`src/rtl/lfsr_range_sampler.sv`:
```
// Turns free-running LFSR words into unbiased values in [0, limit) by mask-and-reject sampling,
// buffered in a first-word-fall-through FIFO. Define LFSR_SAMPLER_STATS_EN to add rej_count.
module lfsr_range_sampler #(
  parameter int unsigned IN_W       = 32,
  parameter int unsigned OUT_W      = 16,
  parameter int unsigned FIFO_DEPTH = 4
) (
  input  logic             clk,
  input  logic             rst_n,
  input  logic [IN_W-1:0]  num,
  input  logic             enable,
  input  logic             cfg_load,
  input  logic [OUT_W-1:0] cfg_limit,
  output logic [OUT_W-1:0] out_data,
  output logic             out_valid,
  input  logic             out_ready,
`ifdef LFSR_SAMPLER_STATS_EN
  output logic [15:0]      rej_count,
`endif
  output logic             busy
);

  localparam int unsigned PtrW = $clog2(FIFO_DEPTH);
  localparam int unsigned CntW = PtrW + 1;

  typedef enum logic [1:0] {StIdle, StCfg, StRun} state_e;

  state_e           state_q, state_d;
  logic [OUT_W-1:0] limit_q, mask_q, mask_calc, lim_m1;
  logic [OUT_W-1:0] mem_q [FIFO_DEPTH];
  logic [PtrW-1:0]  wr_ptr_q, rd_ptr_q;
  logic [CntW-1:0]  count_q;
  logic [OUT_W-1:0] last_q;
  logic [OUT_W-1:0] cand;
  logic             sample, in_range, full, push, pop, seen;

  if (IN_W > OUT_W) begin : g_unused_num
    logic unused_num_hi;
    assign unused_num_hi = ^num[IN_W-1:OUT_W];
  end

  always_comb begin
    state_d = state_q;
    if (cfg_load) begin
      state_d = StCfg;
    end else begin
      unique case (state_q)
        StIdle, StCfg, StRun: state_d = enable ? StRun : StIdle;
        default:              state_d = StIdle;
      endcase
    end
  end

  // Smear the highest set bit of limit-1 downwards: limit 0 wraps to all ones, limit 1 gives 0.
  always_comb begin
    lim_m1    = limit_q - 1'b1;
    mask_calc = '0;
    seen      = 1'b0;
    for (int i = OUT_W - 1; i >= 0; i--) begin
      seen         = seen | lim_m1[i];
      mask_calc[i] = seen;
    end
  end

  assign cand      = num[OUT_W-1:0] & mask_q;
  assign sample    = (state_q == StRun) && enable && !cfg_load;
  assign in_range  = (limit_q == '0) || (cand < limit_q);
  assign out_valid = (count_q != '0);
  assign full      = (count_q == CntW'(FIFO_DEPTH));
  assign pop       = out_valid && out_ready && !cfg_load;
  assign push      = sample && in_range && (!full || pop);
  assign out_data  = out_valid ? mem_q[rd_ptr_q] : last_q;
  assign busy      = (state_q != StIdle);

  always_ff @(posedge clk) begin
    if (push) mem_q[wr_ptr_q] <= cand;
  end

  always_ff @(posedge clk or negedge rst_n) begin
    if (!rst_n) begin
      state_q  <= StIdle;
      limit_q  <= '0;
      mask_q   <= '1;
      wr_ptr_q <= '0;
      rd_ptr_q <= '0;
      count_q  <= '0;
      last_q   <= '0;
    end else begin
      state_q <= state_d;
      // Keeps out_data on the last head once the FIFO drains or is flushed.
      last_q  <= out_data;
      if (cfg_load) limit_q <= cfg_limit;
      if (state_q == StCfg) mask_q <= mask_calc;
      if (cfg_load) begin
        wr_ptr_q <= '0;
        rd_ptr_q <= '0;
        count_q  <= '0;
      end else begin
        if (push) wr_ptr_q <= wr_ptr_q + PtrW'(1);
        if (pop) rd_ptr_q <= rd_ptr_q + PtrW'(1);
        count_q <= count_q + CntW'(push) - CntW'(pop);
      end
    end
  end

`ifdef LFSR_SAMPLER_STATS_EN
  logic [15:0] rej_q;

  always_ff @(posedge clk or negedge rst_n) begin
    if (!rst_n) begin
      rej_q <= '0;
    end else if (cfg_load) begin
      rej_q <= '0;
    end else if (sample && !in_range && (rej_q != 16'hFFFF)) begin
      rej_q <= rej_q + 16'd1;
    end
  end

  assign rej_count = rej_q;
`endif

endmodule
```
`config.mk`:
```
export PLATFORM = asap7
export DESIGN_NAME = lfsr_range_sampler
export DESIGN_NICKNAME = d
export VERILOG_FILES = /design/src/rtl/lfsr_range_sampler.sv
export SDC_FILE = /design/constraint.sdc
export NUM_CORES = 1
export LEC_CHECK = 0
export BUFFER_PORTS_ARGS = -buffer_cell BUFx2_ASAP7_75t_R
export CAP_MARGIN = 0
export CORE_UTILIZATION = 47
export CORNER = BC
export CTS_BUF_LIST = BUFx8_ASAP7_75t_R
export DETAILED_ROUTE_END_ITERATION = 8
export PLACE_DENSITY = 0.76
export RECOVER_POWER = 100
export SLEW_MARGIN = 20
export SYNTH_ARGS = -nofsm -noshare
export SYNTH_HDL_FRONTEND = slang
export SYNTH_SLANG_ARGS = --single-unit
```
`constraint.sdc`:
```
# times in ps, capacitances in fF
create_clock -name clk -period 360 [get_ports clk]
set_input_delay 18 -clock clk [delete_from_list [all_inputs] [get_ports clk]]
set_output_delay 18 -clock clk [all_outputs]
set_load 5 [all_outputs]
```
`asap7_excerpts/config.mk`:
```
# Excerpt of asap7/config.mk
# The design's config.mk overrides what is set with ?=.
export DONT_USE_CELLS          = *x1p*_ASAP7* *xp*_ASAP7*
export DONT_USE_CELLS          += SDF* ICG*
export IO_PLACER_H             ?= M4
export IO_PLACER_V             ?= M5
export MIN_ROUTING_LAYER       ?= M2
export MIN_CLK_ROUTING_LAYER   ?= M4
export MAX_ROUTING_LAYER       ?= M7
```
`asap7_excerpts/tech.lef`:
```
# Excerpt of asap7/lef/asap7_tech_1x_201209.lef
LAYER M2
  TYPE ROUTING ;
  DIRECTION HORIZONTAL ;
  WIDTH 0.018 ;
  PITCH 0.045 0.036 ;
END M2
LAYER M3
  TYPE ROUTING ;
  DIRECTION VERTICAL ;
  PITCH 0.036 ;
  WIDTH 0.018 ;
END M3
LAYER M4
  TYPE ROUTING ;
  DIRECTION HORIZONTAL ;
  PITCH 0.048 ;
  WIDTH 0.024 ;
END M4
LAYER M5
  TYPE ROUTING ;
  DIRECTION VERTICAL ;
  PITCH 0.048 ;
  WIDTH 0.024 ;
END M5
LAYER M6
  TYPE ROUTING ;
  DIRECTION HORIZONTAL ;
  PITCH 0.064 ;
  WIDTH 0.032 ;
END M6
LAYER M7
  TYPE ROUTING ;
  DIRECTION VERTICAL ;
  PITCH 0.064 ;
  WIDTH 0.032 ;
  TYPE ROUTING ;
  DIRECTION VERTICAL ;
END M7
# Excerpt of asap7/lef/asap7sc7p5t_28_R_1x_220121a.lef
SITE asap7sc7p5t
  CLASS CORE ;
  SIZE 0.054 BY 0.270 ;
END asap7sc7p5t
```
`asap7_excerpts/setRC.tcl`:
```
# Excerpt of asap7/setRC.tcl
# Resistance in kohm and capacitance in fF, per um of wire. Final timing uses extracted values instead.
set_layer_rc -layer M2 -resistance 4.62311E-02 -capacitance 1.84542E-01
set_layer_rc -layer M3 -resistance 3.63251E-02 -capacitance 1.53955E-01
set_layer_rc -layer M4 -resistance 2.03083E-02 -capacitance 1.89434E-01
set_layer_rc -layer M5 -resistance 1.93005E-02 -capacitance 1.71593E-01
set_layer_rc -layer M6 -resistance 1.18619E-02 -capacitance 1.76146E-01
set_layer_rc -layer M7 -resistance 1.25311E-02 -capacitance 1.47030E-01
set_wire_rc -signal -resistance 3.23151E-02 -capacitance 1.73323E-01
set_wire_rc -clock -resistance 5.13971E-02 -capacitance 1.44549E-01
```
`asap7_excerpts/cells.lib`:
```
/* An excerpt, not the whole library; the values are those that the flow read. Cells: for some kinds
   of gate, the type with the most instances after synthesis (run 1). It also covers part of the
   worst setup path after layout (run 1). Delay tables are given for some arcs of that path, cut to
   the rows and columns near its slews and loads. Of an arc's conditions, only those that set its
   delay on the path are kept. All files have the units and conditions of the first. Everything else
   is left out. */
/* asap7/lib/NLDM/asap7sc7p5t_AO_RVT_FF_nldm_211120.lib.gz */
library (asap7sc7p5t_AO_RVT_FF_nldm_211120) {
  delay_model : table_lookup;
  capacitive_load_unit (1,ff);
  leakage_power_unit : "1pW";
  time_unit : "1ps";
  voltage_unit : "1V";
  nom_temperature : 0;
  nom_voltage : 0.77;
  operating_conditions (PVT_0P77V_0C) {
    process : 1;
    temperature : 0;
    voltage : 0.77;
  }
  lu_table_template (delay_template_7x7_x1) {
    variable_1 : input_net_transition;
    variable_2 : total_output_net_capacitance;
  }
  cell (AOI21x1_ASAP7_75t_R) {
    area : 0.11664;
    pin (Y) {
      direction : output;
      function : "(!A1 * !B) + (!A2 * !B)";
      max_capacitance : 23.04;
      timing () {
        related_pin : "B";
        timing_sense : negative_unate;
        timing_type : combinational;
        when : "(A1 * !A2)";
        cell_rise (delay_template_7x7_x1) {
          index_1 ("10, 20");
          index_2 ("1.44, 2.88");
          values ( \
            "10.9626, 14.6989", \
            "13.8547, 17.8818" \
          );
        }
      }
    }
    pin (A1) {
      direction : input;
      capacitance : 1.23979;
    }
    pin (A2) {
      direction : input;
      capacitance : 1.08977;
    }
    pin (B) {
      direction : input;
      capacitance : 1.24162;
    }
  }
}
/* asap7/lib/NLDM/asap7sc7p5t_INVBUF_RVT_FF_nldm_220122.lib.gz */
library (asap7sc7p5t_INVBUF_RVT_FF_nldm_211120) {
  lu_table_template (delay_template_7x7_x1) {
    variable_1 : input_net_transition;
    variable_2 : total_output_net_capacitance;
  }
  cell (BUFx2_ASAP7_75t_R) {
    area : 0.0729;
    pin (Y) {
      direction : output;
      function : "A";
      max_capacitance : 92.16;
      timing () {
        related_pin : "A";
        timing_sense : positive_unate;
        timing_type : combinational;
        cell_rise (delay_template_7x7_x1) {
          index_1 ("20, 40");
          index_2 ("2.88, 5.76, 11.52, 23.04");
          values ( \
            "19.4002, 23.4934, 31.2509, 46.5124", \
            "23.184, 27.2907, 35.1222, 50.3904" \
          );
        }
      }
    }
    pin (A) {
      direction : input;
      capacitance : 0.577042;
    }
  }
  cell (INVx1_ASAP7_75t_R) {
    area : 0.04374;
    leakage_power () {
      value : 32.6162;
    }
    pin (Y) {
      direction : output;
      function : "!A";
      max_capacitance : 46.08;
      timing () {
        related_pin : "A";
        timing_sense : negative_unate;
        timing_type : combinational;
        cell_fall (delay_template_7x7_x1) {
          index_1 ("40, 80");
          index_2 ("11.52, 23.04");
          values ( \
            "40.9069, 67.4718", \
            "53.035, 80.1167" \
          );
        }
      }
    }
    pin (A) {
      direction : input;
      capacitance : 0.683716;
    }
  }
}
/* asap7/lib/NLDM/asap7sc7p5t_OA_RVT_FF_nldm_211120.lib.gz */
library (asap7sc7p5t_OA_RVT_FF_nldm_211120) {
  lu_table_template (delay_template_7x7_x1) {
    variable_1 : input_net_transition;
    variable_2 : total_output_net_capacitance;
  }
  cell (OA211x2_ASAP7_75t_R) {
    area : 0.11664;
    pin (Y) {
      direction : output;
      function : "(A1 * B * C) + (A2 * B * C)";
      max_capacitance : 92.16;
      timing () {
        related_pin : "C";
        timing_sense : positive_unate;
        timing_type : combinational;
        when : "(A1 * A2 * B)";
        cell_fall (delay_template_7x7_x1) {
          index_1 ("20, 40, 80, 160");
          index_2 ("1.44, 2.88");
          values ( \
            "31.9513, 34.8739", \
            "39.046, 41.9706", \
            "51.105, 54.2167", \
            "68.6112, 72.0345" \
          );
        }
      }
    }
    pin (A1) {
      direction : input;
      capacitance : 0.541166;
    }
    pin (A2) {
      direction : input;
      capacitance : 0.570419;
    }
    pin (B) {
      direction : input;
      capacitance : 0.437017;
    }
    pin (C) {
      direction : input;
      capacitance : 0.447261;
    }
  }
  cell (OA21x2_ASAP7_75t_R) {
    area : 0.10206;
    leakage_power () {
      value : 118.393;
    }
    pin (Y) {
      direction : output;
      function : "(A1 * B) + (A2 * B)";
      max_capacitance : 92.16;
    }
    pin (A1) {
      direction : input;
      capacitance : 0.618357;
    }
    pin (A2) {
      direction : input;
      capacitance : 0.64849;
    }
    pin (B) {
      direction : input;
      capacitance : 0.636321;
    }
  }
}
/* asap7/lib/NLDM/asap7sc7p5t_SIMPLE_RVT_FF_nldm_211120.lib.gz */
library (asap7sc7p5t_SIMPLE_RVT_FF_nldm_250407) {
  lu_table_template (delay_template_7x7) {
    variable_1 : input_net_transition;
    variable_2 : total_output_net_capacitance;
  }
  cell (AND3x1_ASAP7_75t_R) {
    area : 0.08748;
    pin (Y) {
      direction : output;
      function : "(A * B * C)";
      max_capacitance : 46.08;
      timing () {
        related_pin : "C";
        timing_sense : positive_unate;
        timing_type : combinational;
        cell_rise (delay_template_7x7) {
          index_1 ("20, 40, 80");
          index_2 ("2.88, 5.76, 11.52");
          values ( \
            "26.0782, 34.0846, 49.3432", \
            "27.9541, 36.0842, 51.4143", \
            "30.7353, 38.9204, 54.353" \
          );
        }
      }
    }
    pin (A) {
      direction : input;
      capacitance : 0.653322;
    }
    pin (B) {
      direction : input;
      capacitance : 0.612447;
    }
    pin (C) {
      direction : input;
      capacitance : 0.645417;
    }
  }
  cell (NAND2x1_ASAP7_75t_R) {
    area : 0.08748;
    cell_leakage_power : 73.0228;
    leakage_power () {
      value : 73.0228;
    }
    pin (Y) {
      direction : output;
      function : "(!A) + (!B)";
      max_capacitance : 46.08;
    }
    pin (A) {
      direction : input;
      capacitance : 1.07898;
    }
    pin (B) {
      direction : input;
      capacitance : 1.08055;
    }
  }
}
/* asap7/lib/NLDM/asap7sc7p5t_SEQ_RVT_FF_nldm_220123.lib */
library (asap7sc7p5t_SEQ_RVT_FF_nldm_220123) {
  lu_table_template (delay_template_7x7) {
    variable_1 : input_net_transition;
    variable_2 : total_output_net_capacitance;
  }
  cell (DFFASRHQNx1_ASAP7_75t_R) {
    area : 0.37908;
    pin (QN) {
      direction : output;
      function : "IQN";
      max_capacitance : 46.08;
      timing () {
        related_pin : "CLK";
        timing_sense : non_unate;
        timing_type : rising_edge;
        cell_rise (delay_template_7x7) {
          index_1 ("10, 20");
          index_2 ("2.88, 5.76");
          values ( \
            "47.8334, 57.5094", \
            "50.5411, 60.2201" \
          );
        }
      }
    }
    pin (CLK) {
      direction : input;
      capacitance : 0.503152;
    }
    pin (D) {
      direction : input;
      capacitance : 0.623429;
    }
    pin (RESETN) {
      direction : input;
      capacitance : 0.802909;
    }
    pin (SETN) {
      direction : input;
      capacitance : 1.16446;
    }
    ff (IQN,IQNN) {
      clear : "!SETN";
      clocked_on : "CLK";
      next_state : "!D";
      preset : "!RESETN";
    }
  }
}
```
# After elaboration in Yosys (flattened, before gate mapping)
# Memory sizes are Yosys's and may differ from the RTL's.
# Index checks and enable logic that the tools add are counted.
[totals]
reg_bits = 57
latchBits = 0
mem_bits_rw = 64
mem_bits_ro = 0
input_bits = 53
output_inout_bits = 18
elab_cells = 61
n_memories = 1
[mem_list]
columns = ["name", "depth", "width", "rd", "rd_clocked_by_memory_dff", "wr", "line_no", "text"]
rows = [
  ["mem_q", 4, 16, 1, 0, 1, "30", "logic [OUT_W-1:0] mem_q [FIFO_DEPTH];"],
]
[op_classes]
addsub = 5
multipliers = 0
n_div = 0
order_cmp = 1
n_eq_ne = 3
n_shift = 0
mux = 11
bitwise = 16
n_reduce_logical = 17
[ops]
columns = ["op", "count"]
rows = [
  ["16-bit AND", 1],
  ["16-bit zero test", 1],
  ["16-bit less-than comparator", 1],
  ["16-bit 2-to-1 mux", 1],
  ["16-bit by 1-bit subtractor with 16-bit output (second input constant)", 1],
  ["1-bit OR", 15],
  ["2-bit 2-to-1 mux", 7],
  ["1-bit logical AND", 6],
  ["2-bit nonzero test", 3],
  ["2-bit by 1-bit adder with 2-bit output (second input constant)", 2],
  ["3-bit by 1-bit adder with 3-bit output", 1],
  ["3-bit == test (second input constant)", 1],
  ["3-bit 2-to-1 mux", 1],
  ["3-bit nonzero test", 1],
  ["3-bit OR reduction", 1],
  ["3-bit by 1-bit subtractor with 3-bit output", 1],
  ["2-bit by 1-bit == test with 1-bit output (second input constant)", 1],
  ["2-bit == test (second input constant)", 1],
  ["1-bit zero test", 2],
  ["2-bit zero test", 1],
  ["1-bit logical OR", 2],
  ["1-bit 2-to-1 mux", 2],
]

# Logic depth before layout (Yosys ltp)
# Gate-level depths: netlist (run 1).
[logic_depth]
word_depth = 16
ltp_mapped = 12
depth_no_buf = 12

# Worst setup path after synthesis (run 1)
# OpenSTA, ideal clock, no wires.
[synth_timing]
kind = "reg2reg"
startpoint = "register limit_q[5]"
endpoint = "register count_q[2]"
setup_ps = 14.6
arrival_ps = 286.3
required_time_ps = 345.4
slack_ps = 59.0
path_stages_with_launch = 13
path_buffers = 1
path_cell_list = "DFFASRHQNx1 > BUFx6f > AND4x2 > AND5x1 > AND4x1 > AND3x1 > AO21x1 > AOI211x1 > AO21x1 > FAx1 > XNOR2x2 > XNOR2x2 > AND2x2"
[synth_via]
elab_chain_cells = 7
[synth_rtl]
columns = ["element", "line_no", "text"]
rows = [
  ["start, declared", "29", "logic [OUT_W-1:0] limit_q, mask_q, mask_calc, lim_m1;"],
  ["start signal, assigned", "92", "if (cfg_load) limit_q <= cfg_limit;"],
  ["16-bit less-than comparator / 16-bit zero test (equally long branches)", "67", "assign in_range = (limit_q == '0) || (cand < limit_q);"],
  ["1-bit logical OR *", "67", ""],
  ["1-bit logical AND * (2 in a row)", "71", "assign push = sample && in_range && (!full || pop);"],
  ["3-bit by 1-bit adder with 3-bit output *", "101", "count_q <= count_q + CntW'(push) - CntW'(pop);"],
  ["3-bit by 1-bit subtractor with 3-bit output *", "101", ""],
  ["3-bit 2-to-1 mux *", "94", "if (cfg_load) begin"],
  ["end signal, assigned", "101", ""],
  ["end, declared", "32", "logic [CntW-1:0] count_q;"],
]
# Every way passes the cells marked *; elsewhere a longest branch is shown, timed or not.
# A chain may end at the register's enable or synchronous reset.

# Worst setup path after layout (run 1)
[layout_timing]
startpoint = "register count_q[0]"
endpoint = "output port out_data[4]"
[layout_via]
elab_chain_cells = 2
[layout_rtl]
columns = ["element", "line_no", "text"]
rows = [
  ["3-bit nonzero test", "68", "assign out_valid = (count_q != '0);"],
  ["16-bit 2-to-1 mux", "72", "assign out_data = out_valid ? mem_q[rd_ptr_q] : last_q;"],
  ["end, declared", "14", "output logic [OUT_W-1:0] out_data,"],
]
# No other way between the ends.

# Use of the excerpt's cells after synthesis (run 1)
[synth_cell_usage]
columns = ["cell", "count", "total_area_um2"]
rows = [
  ["NAND2x1", 96, 8.398],
  ["OA21x2", 71, 7.246],
  ["INVx1", 71, 3.106],
  ["DFFASRHQNx1", 57, 21.608],
  ["OA211x2", 33, 3.849],
  ["BUFx2", 31, 2.260],
  ["AOI21x1", 25, 2.916],
  ["AND3x1", 21, 1.837],
  ["types not in the excerpt (31)", 267, 40.634],
  ["all cells", 672, 91.854],
]

# Cell delays on the worst setup path of the routed design (run 1)
# Extracted parasitics: loads include the wires, and delays are computed at the effective capacitance, not at the whole load.
[layout_launch]
kind = "reg2out"
launch_clock_arrival_ps = 46.3
[layout_arcs]
columns = ["cell", "pins", "edges", "input_wire_delay_ps", "input_transition_ps", "fanout", "load_fF", "cell_delay_ps", "t_out_ps"]
rows = [
  ["DFFASRHQNx1", "CLK->QN", "rise->rise", 0.0, 10.8, 5, 3.94, 51.3, 97.7],
  ["AND3x1", "C->Y", "rise->rise", 0.5, 34.6, 3, 3.06, 27.8, 126.0],
  ["BUFx2", "A->Y", "rise->rise", 0.2, 23.3, 17, 20.65, 38.9, 165.1],
  ["INVx1", "A->Y", "rise->fall", 9.7, 76.1, 18, 12.94, 54.2, 229.0],
  ["OA211x2", "C->Y", "fall->fall", 2.3, 79.2, 1, 2.20, 52.3, 283.6],
  ["AOI21x1", "B->Y", "fall->rise", 0.5, 15.1, 2, 1.52, 12.7, 296.8],
  ["BUFx2", "A->Y", "rise->rise", 0.1, 22.7, 1, 5.10, 22.9, 319.7],
]
[layout_path_end]
arrival_ps = 320.1
required_time_ps = 342.0
slack_ps = 21.9

==> results of run 1 <==
==> layer usage <==
layer,track usage,part of all wire,up-vias
M7,0,0,-
M6,0,0,0
M5,0.0184,0.016,0
M4,0.0278,0.091,32
M3,0.155,0.49,281
M2,0.189,0.41,3324
M1,-,-,2444
==> how the worst min path moves through the flow <==
stage | slack (ps) | to | startpoint
after floorplan | -8 | mask_q[0]$_DFFE_PN1P_ | rst_n
after global placement | 32 | limit_q[9]$_DFFE_PN0P_ | cfg_limit[9]
after detailed placement | 32 | limit_q[9]$_DFFE_PN0P_ | cfg_limit[9]
after CTS | 0.4 | state_q[0]$_DFF_PN0_ | cfg_load
after global routing | 2 | state_q[1]$_DFF_PN0_ | enable
final | 4 | state_q[1]$_DFF_PN0_ | enable
==> where the power goes <==
group | leakage, nW | internal (mW) | switching (mW) | total [mW]
clock | 3.74 | 0.285 | 0.200 | 0.484
combinational | 42.0 | 0.340 | 0.377 | 0.717
sequential | 15.8 | 0.602 | 0.0697 | 0.672
total | 61.5 | 1.23 | 0.646 | 1.87
==> final cells by class <==
type | count | area [um^2]
inverters | 71 | 3.11
clock buffers | 22 | 3.85
flip-flops and latches | 121 | 40.3
tie cells | 57 | 2.49
multi-input cells | 440 | 44.7
repair buffers | 94 | 6.93
clock inverters | 10 | 0.642
well taps | 102 | 2.97
fillers | 970 | 86.9
==> through the flow <==
step,instances,utilization,hold WS (ps)
global placement,859,0.516,31.8
detailed placement,859,0.516,32.0
global route,917,0.547,2.20
floorplan,728,-,-7.79
CTS,916,0.549,0.352
finish,917,0.547,3.79
==> kinds of logic (layout without fill, tap and decap cells) <==
logic type,count (synthesis),count (layout),share of synthesized area
other cells,1,57,0.000476
simple gates,210,210,0.209
compound gates,202,202,0.233
buf+inv,110,197,0.0705
fa+ha+maj,5,5,0.00794
xor+xnor,23,23,0.0402
flops,121,121,0.438
==> worst min-delay path, cell delays in order <==
cell     delay, ps
BUFx2           10
BUFx2           13
OA211x2         23
==> flip-flops by register name (all words and copies together) (netlist names) <==
signal and count:
mask_q 16, rd_ptr_q 2, limit_q 16, mem_q 64, last_q 16, wr_ptr_q 2
count_q 3, state_q 2
==> synthesized netlist by cell type, types with 2 or more instances <==
library cell	count	area (um^2)
NAND2x1	96	8.40
INVx1	71	3.11
OA21x2	71	7.25
DFFHQNx1	64	18.7
AO21x1	57	4.99
DFFASRHQNx1	57	21.6
AND2x2	54	4.72
OA211x2	33	3.85
BUFx2	31	2.26
AOI21x1	25	2.92
AND3x1	21	1.84
XNOR2x2	18	2.89
NOR2x1	8	0.700
AND4x1	7	0.714
BUFx6f	7	1.02
OR3x1	6	0.525
OR2x2	5	0.437
XOR2x2	5	0.802
AND5x1	4	0.467
AOI22x1	4	0.583
MAJx2	4	0.525
OAI21x1	3	0.350
AND4x2	2	0.233
AND5x2	2	0.583
AO33x2	2	0.292
AOI211x1	2	0.350
==> flow_summary_export.csv, run 1 <==
group,metric,value,unit
worst_setup_path,path_max_fanout,18,
clock_tree,clock-root-buffer,"BUFx8",
synth,syn_inst,672,
synth,synth_seq_cells,121,
finish,stdcell_area,105,um^2
synth,synthArstFlopShare,0.471,
route,viasPerCell,6.63,
sta,slew_headroom,0.317,
clock_tree,postCtsResizedCells,0,
run,cap_violations,0,
route,drt_pass1_iterations,3,
finish,antenna_cells,0,
route,vias,6081,
floorplanning,start_util,0.479,
floorplanning,die-area,255,um^2
place,place.gp.congestion,0.531,
sta,period_minus_slack,338,ps
worst_setup_path,worstSetupEndpointType,"output port",
clock_tree,clk_pin_slew_worst_paths,13,ps
worst_setup_path,reg2reg_depth,11,
worst_setup_path,startpoint_type,"flop",
route,routed_wl,1.63,mm
floorplanning,num_rows,51,
worst_setup_path,slowest_delay,54,ps
route,ant_nets,0,
sta,worst_slack,21.9,ps
sta,worstMarginPinSlew,219,ps
finish,area_growth,14.2,%
route,wl_m2,661,um
power_and_ir_drop,power.density,17900,nW/um^2
route,drt-wirelength-per-cell,1.78,um
floorplanning,core-area,192,um^2
finish,drive_gt1_frac,0.394,
worst_hold_path,whs_path_depth,3,
clock_tree,cts.sink_count,121,
worst_setup_path,crit_type,"flop to output port",
global_route,grt_usage,0.0797,
worst_setup_path,regToRegSetupSlack,29,ps
clock_tree,clk_latency,48,ps
global_route,gr-total-overflow,0,
sta,grt_setup_unrepaired,"no",
power_and_ir_drop,report.power.total,1.87,mW
sta,slew_viol_final,0,
worst_setup_path,crit_family,"buffers and inverters",
route,drc_errors,0,
floorplanning,die_w,16.0,um
sta,fin_crit_sh,0.939,
synth,syn_area,91.9,um^2
synth,synth_area_per_cell,0.137,um^2
finish,mostFrequentLayoutCells,"NAND2x1, BUFx2, INVx1",
sta,fmax,2960,MHz
sta,fin_skew,3.99,ps
worst_setup_path,critPathLaunch,"count_q[0]$_DFF_PN0_",
synth,ys_seq_area_frac,0.438,
worst_setup_path,critPathCapture,"out_data[4]",
place,dp_slack,33.8,ps
floorplanning,io_pins,71,
floorplanning,die_h,16.0,um
global_route,grt_max_degree,58,
finish,final_nets,856,
worst_setup_path,r2r-end,"count_q[2]$_DFF_PN0_",
synth,yosys_warnings,1,
synth,ys_types,39,
worst_setup_path,cp.depth,6,
clock_tree,postCtsSetupRepairBufs,0,
clock_tree,tritoncts,"built",
place,portBuffers,54,
route,drt_first_iter_violations,197,
synth,synthFlopType,"DFFHQNx1",
global_route,grt_pass1_wl,2.67,mm
worst_setup_path,cpMostUsedCell,"BUFx2",
power_and_ir_drop,cellLeakagePower,61.5,nW
sta,setup_viol,0,
sta,fin_setup_tns,0,ps
worst_setup_path,cp.arrival,320,ps
worst_setup_path,path_cells,"AND3x1 -> BUFx2 -> INVx1 -> OA211x2 -> AOI21x1 -> BUFx2",
place,place_hpwl,1.11,mm
outcome,status,"finished, final reports clean",
finish,mostFrequentLayoutCell,"NAND2x1",
clock_tree,clockBufferDepth,2,
worst_setup_path,r2r_start,"limit_q[1]$_DFFE_PN0P_",
clock_tree,h-tree-depth,4,
place,dpl-instance-area,99.1,um^2
worst_setup_path,cp_slowest_cell,"INVx1",
sta,hold_violations,0,
clock_tree,hold_buffers,25,
clock_tree,cts_buffers,17,
worst_setup_path,worst-path-buf-inv,3,
route,wl_m3,793,um
power_and_ir_drop,ir_drop,5860,uV
global_route,first_global_vias,5542,
route,m4WireLength,148,um
worst_setup_path,worstPathRequired,342,ps
worst_hold_path,hp-class,"primary input to flop",
No activity file was read; power rests on OpenSTA's default activity.
==> run 2, diff against run 1 <==
ABC_AREA = 1   (was not set)
PLACE_DENSITY = 0.75   (was 0.76)
==> flow_summary_export.csv, run 2 <==
group,metric,value,unit
sta,setup_viol,0,
global_route,gr-total-overflow,0,
sta,worstMarginPinSlew,219,ps
synth,ys_types,32,
synth,synthTopCellsByCount,"INVx1, NAND2x1, OA21x2",
synth,syn_area,94.9,um^2
synth,synth_adder_area_share,0.00907,
clock_tree,clk_pin_slew_worst_paths,11,ps
sta,fin_setup_tns,0,ps
synth,synth_seq_cells,121,
synth,synth.area.top_cells,"DFFASRHQNx1, DFFHQNx1, OA21x2",
sta,fin_skew,3.33,ps
worst_hold_path,hp-class,"primary input to flop",
route,drt_pass1_iterations,4,
route,vias,6050,
sta,hold_violations,0,
sta,grt_setup_unrepaired,"no",
global_route,grt_pass1_wl,2.69,mm
finish,largest_reg_flops,64,
finish,antenna_cells,0,
global_route,grt_max_degree,58,
place,dp_cells,879,
power_and_ir_drop,cellLeakagePower,63.4,nW
sta,timing.hold.ws,3.14,ps
synth,synth_top_area_frac,0.228,
sta,worst_slack,34.5,ps
sta,slew_headroom,0.317,
global_route,grt_usage,0.0791,
clock_tree,clk_latency,47,ps
worst_setup_path,path_max_fanout,22,
finish,mostFrequentLayoutCell,"BUFx2",
finish,drive_gt1_frac,0.319,
synth,synth_comb_area_leader,"compound AO/OA/AOI/OAI gates",
synth,synthFlopType,"DFFHQNx1",
finish,instances_no_fill,950,
run,cap_violations,0,
route,wl_m3,783,um
finish,area_growth,15.2,%
finish,regMostFlops,"mem_q",
worst_setup_path,worstSetupEndpointType,"flop",
outcome,status,"finished, final reports clean",
worst_setup_path,worstPathRequired,394,ps
place,place_hpwl,1.10,mm
clock_tree,cts_buffers,17,
floorplanning,die-area,263,um^2
worst_setup_path,cp.arrival,359,ps
route,ant_nets,0,
finish,final_nets,887,
finish,fillers,1024,
global_route,first_global_vias,5690,
sta,period_minus_slack,325,ps
clock_tree,clockBufferDepth,2,
clock_tree,h-tree-depth,4,
synth,synth-compound-area-share,0.243,
sta,fin_crit_sh,0.904,
route,viasPerCell,6.37,
synth,yosys.area.top_type,"DFFASRHQNx1",
synth,syn_inst,690,
route,drt_first_iter_violations,113,
sta,slew_viol_final,0,
synth,ys_seq_area_frac,0.424,
finish,mostFrequentLayoutCells,"BUFx2, INVx1, NAND2x1",
clock_tree,cts.sink_count,121,
worst_setup_path,startpoint_type,"flop",
place,dp_slack,56.3,ps
route,wl_m2,662,um
clock_tree,clock-root-buffer,"BUFx8",
synth,synth_simple_gate_area_share,0.219,
place,portBuffers,54,
power_and_ir_drop,ir_drop,4960,uV
floorplanning,die_w,16.2,um
synth,synth_area_per_cell,0.137,um^2
floorplanning,start_util,0.478,
floorplanning,core-area,199,um^2
synth,synthArstFlopShare,0.471,
power_and_ir_drop,power.density,16200,nW/um^2
sta,fmax,3070,MHz
route,routed_wl,1.61,mm
floorplanning,io_pins,71,
route,m4WireLength,121,um
synth,yosysMostFrequentCell,"INVx1",
power_and_ir_drop,report.power.total,1.77,mW
synth,synthXorXnorAreaFrac,0.0338,
route,drc_errors,0,
worst_setup_path,crit_type,"flop to flop",
route,drt-wirelength-per-cell,1.69,um
place,place.gp.congestion,0.542,
clock_tree,tritoncts,"built",
synth,yosys_warnings,1,
floorplanning,num_rows,52,
floorplanning,die_h,16.2,um
-- run 2: changes by cell type after synthesis, sizes merged, moves of 15 or more --
cell | before | now
AND2 | 54 | 16
NOR2 | 9 | 64
XNOR2 | 18 | 0
OA211 | 33 | 1
OAI21 | 3 | 60
XOR2 | 5 | 20
-- run 2: worst max-delay path, stage by stage (launching register included) --
cell	delay [ps]
DFFASRHQNx1	59
NAND2x1	28
NOR2x1	36
NAND2x2	20
NOR2x2	12
AND2x2	17
INVx1	7
AOI21x1	15
NAND2x2	19
INVx3	14
NAND2x2	26
BUFx6f	26
NAND2x1	13
OAI21x1	7
-- run 2: where the power goes --
group / switching [mW] / total [mW] / internal (mW)
clock: 0.198 / 0.483 / 0.284
combinational: 0.376 / 0.642 / 0.266
sequential: 0.0524 / 0.641 / 0.588
-- run 2: what timing repair did --
item	CTS	global route
hold buffers	39	0
setup buffers	0	0
endpoints found under the setup margin	0	0
gates resized for setup	0	0
hold endpoints to repair	33	0
-- run 2: worst paths after layout --
path                       slack [ps]                     to                    from  cells after the start
setup / recovery                   35  mem_q[0][9]$_DFFE_PP_  limit_q[1]$_DFFE_PN0P_                     13
hold / removal                      3   count_q[0]$_DFF_PN0_                cfg_load                      4
setup reg to reg                   35  mem_q[0][9]$_DFFE_PP_  limit_q[1]$_DFFE_PN0P_                     13
hold reg to reg                    37   last_q[13]$_DFF_PN0_    last_q[13]$_DFF_PN0_                      1
max in group asynchronous         261  mask_q[6]$_DFFE_PN1P_                   rst_n                      1
min in group asynchronous           7   last_q[15]$_DFF_PN0_                   rst_n                      1
-- run 2: layout make-up --
cell class	instances	area, um^2	area share
multi-input cells	451	47.6	0.436
flip-flops and latches	121	40.3	0.369
repair buffers	103	7.77	0.0711
clock buffers	22	3.85	0.0352
inverters	82	3.62	0.0331
well taps	104	3.03	0.0278
tie cells	57	2.49	0.0228
clock inverters	10	0.627	0.00574
-- run 2: cells by family (layout without fill, tap and decap cells) --
group	Yosys count	in the layout
compound gates	220	220
simple gates	205	205
flops	121	121
buf+inv	117	217
xor+xnor	20	20
fa+ha+maj	6	6
other cells	1	57
-- run 2: through the flow --
step / util / area, um^2
after floorplan: - / 97.3
final: 0.550 / 109
after global routing: 0.550 / 109
after CTS: 0.552 / 110
after global placement: 0.515 / 102
after detailed placement: 0.515 / 102
-- run 2: per-layer routing --
metal  global-route usage  share of wire  up-vias
M5                 0.0219          0.024        0
M7                      0              0        -
M2                  0.185           0.41     3338
M3                  0.153           0.49      220
M4                 0.0279          0.075       48
M1                      -              -     2444
M6                      0              0        0
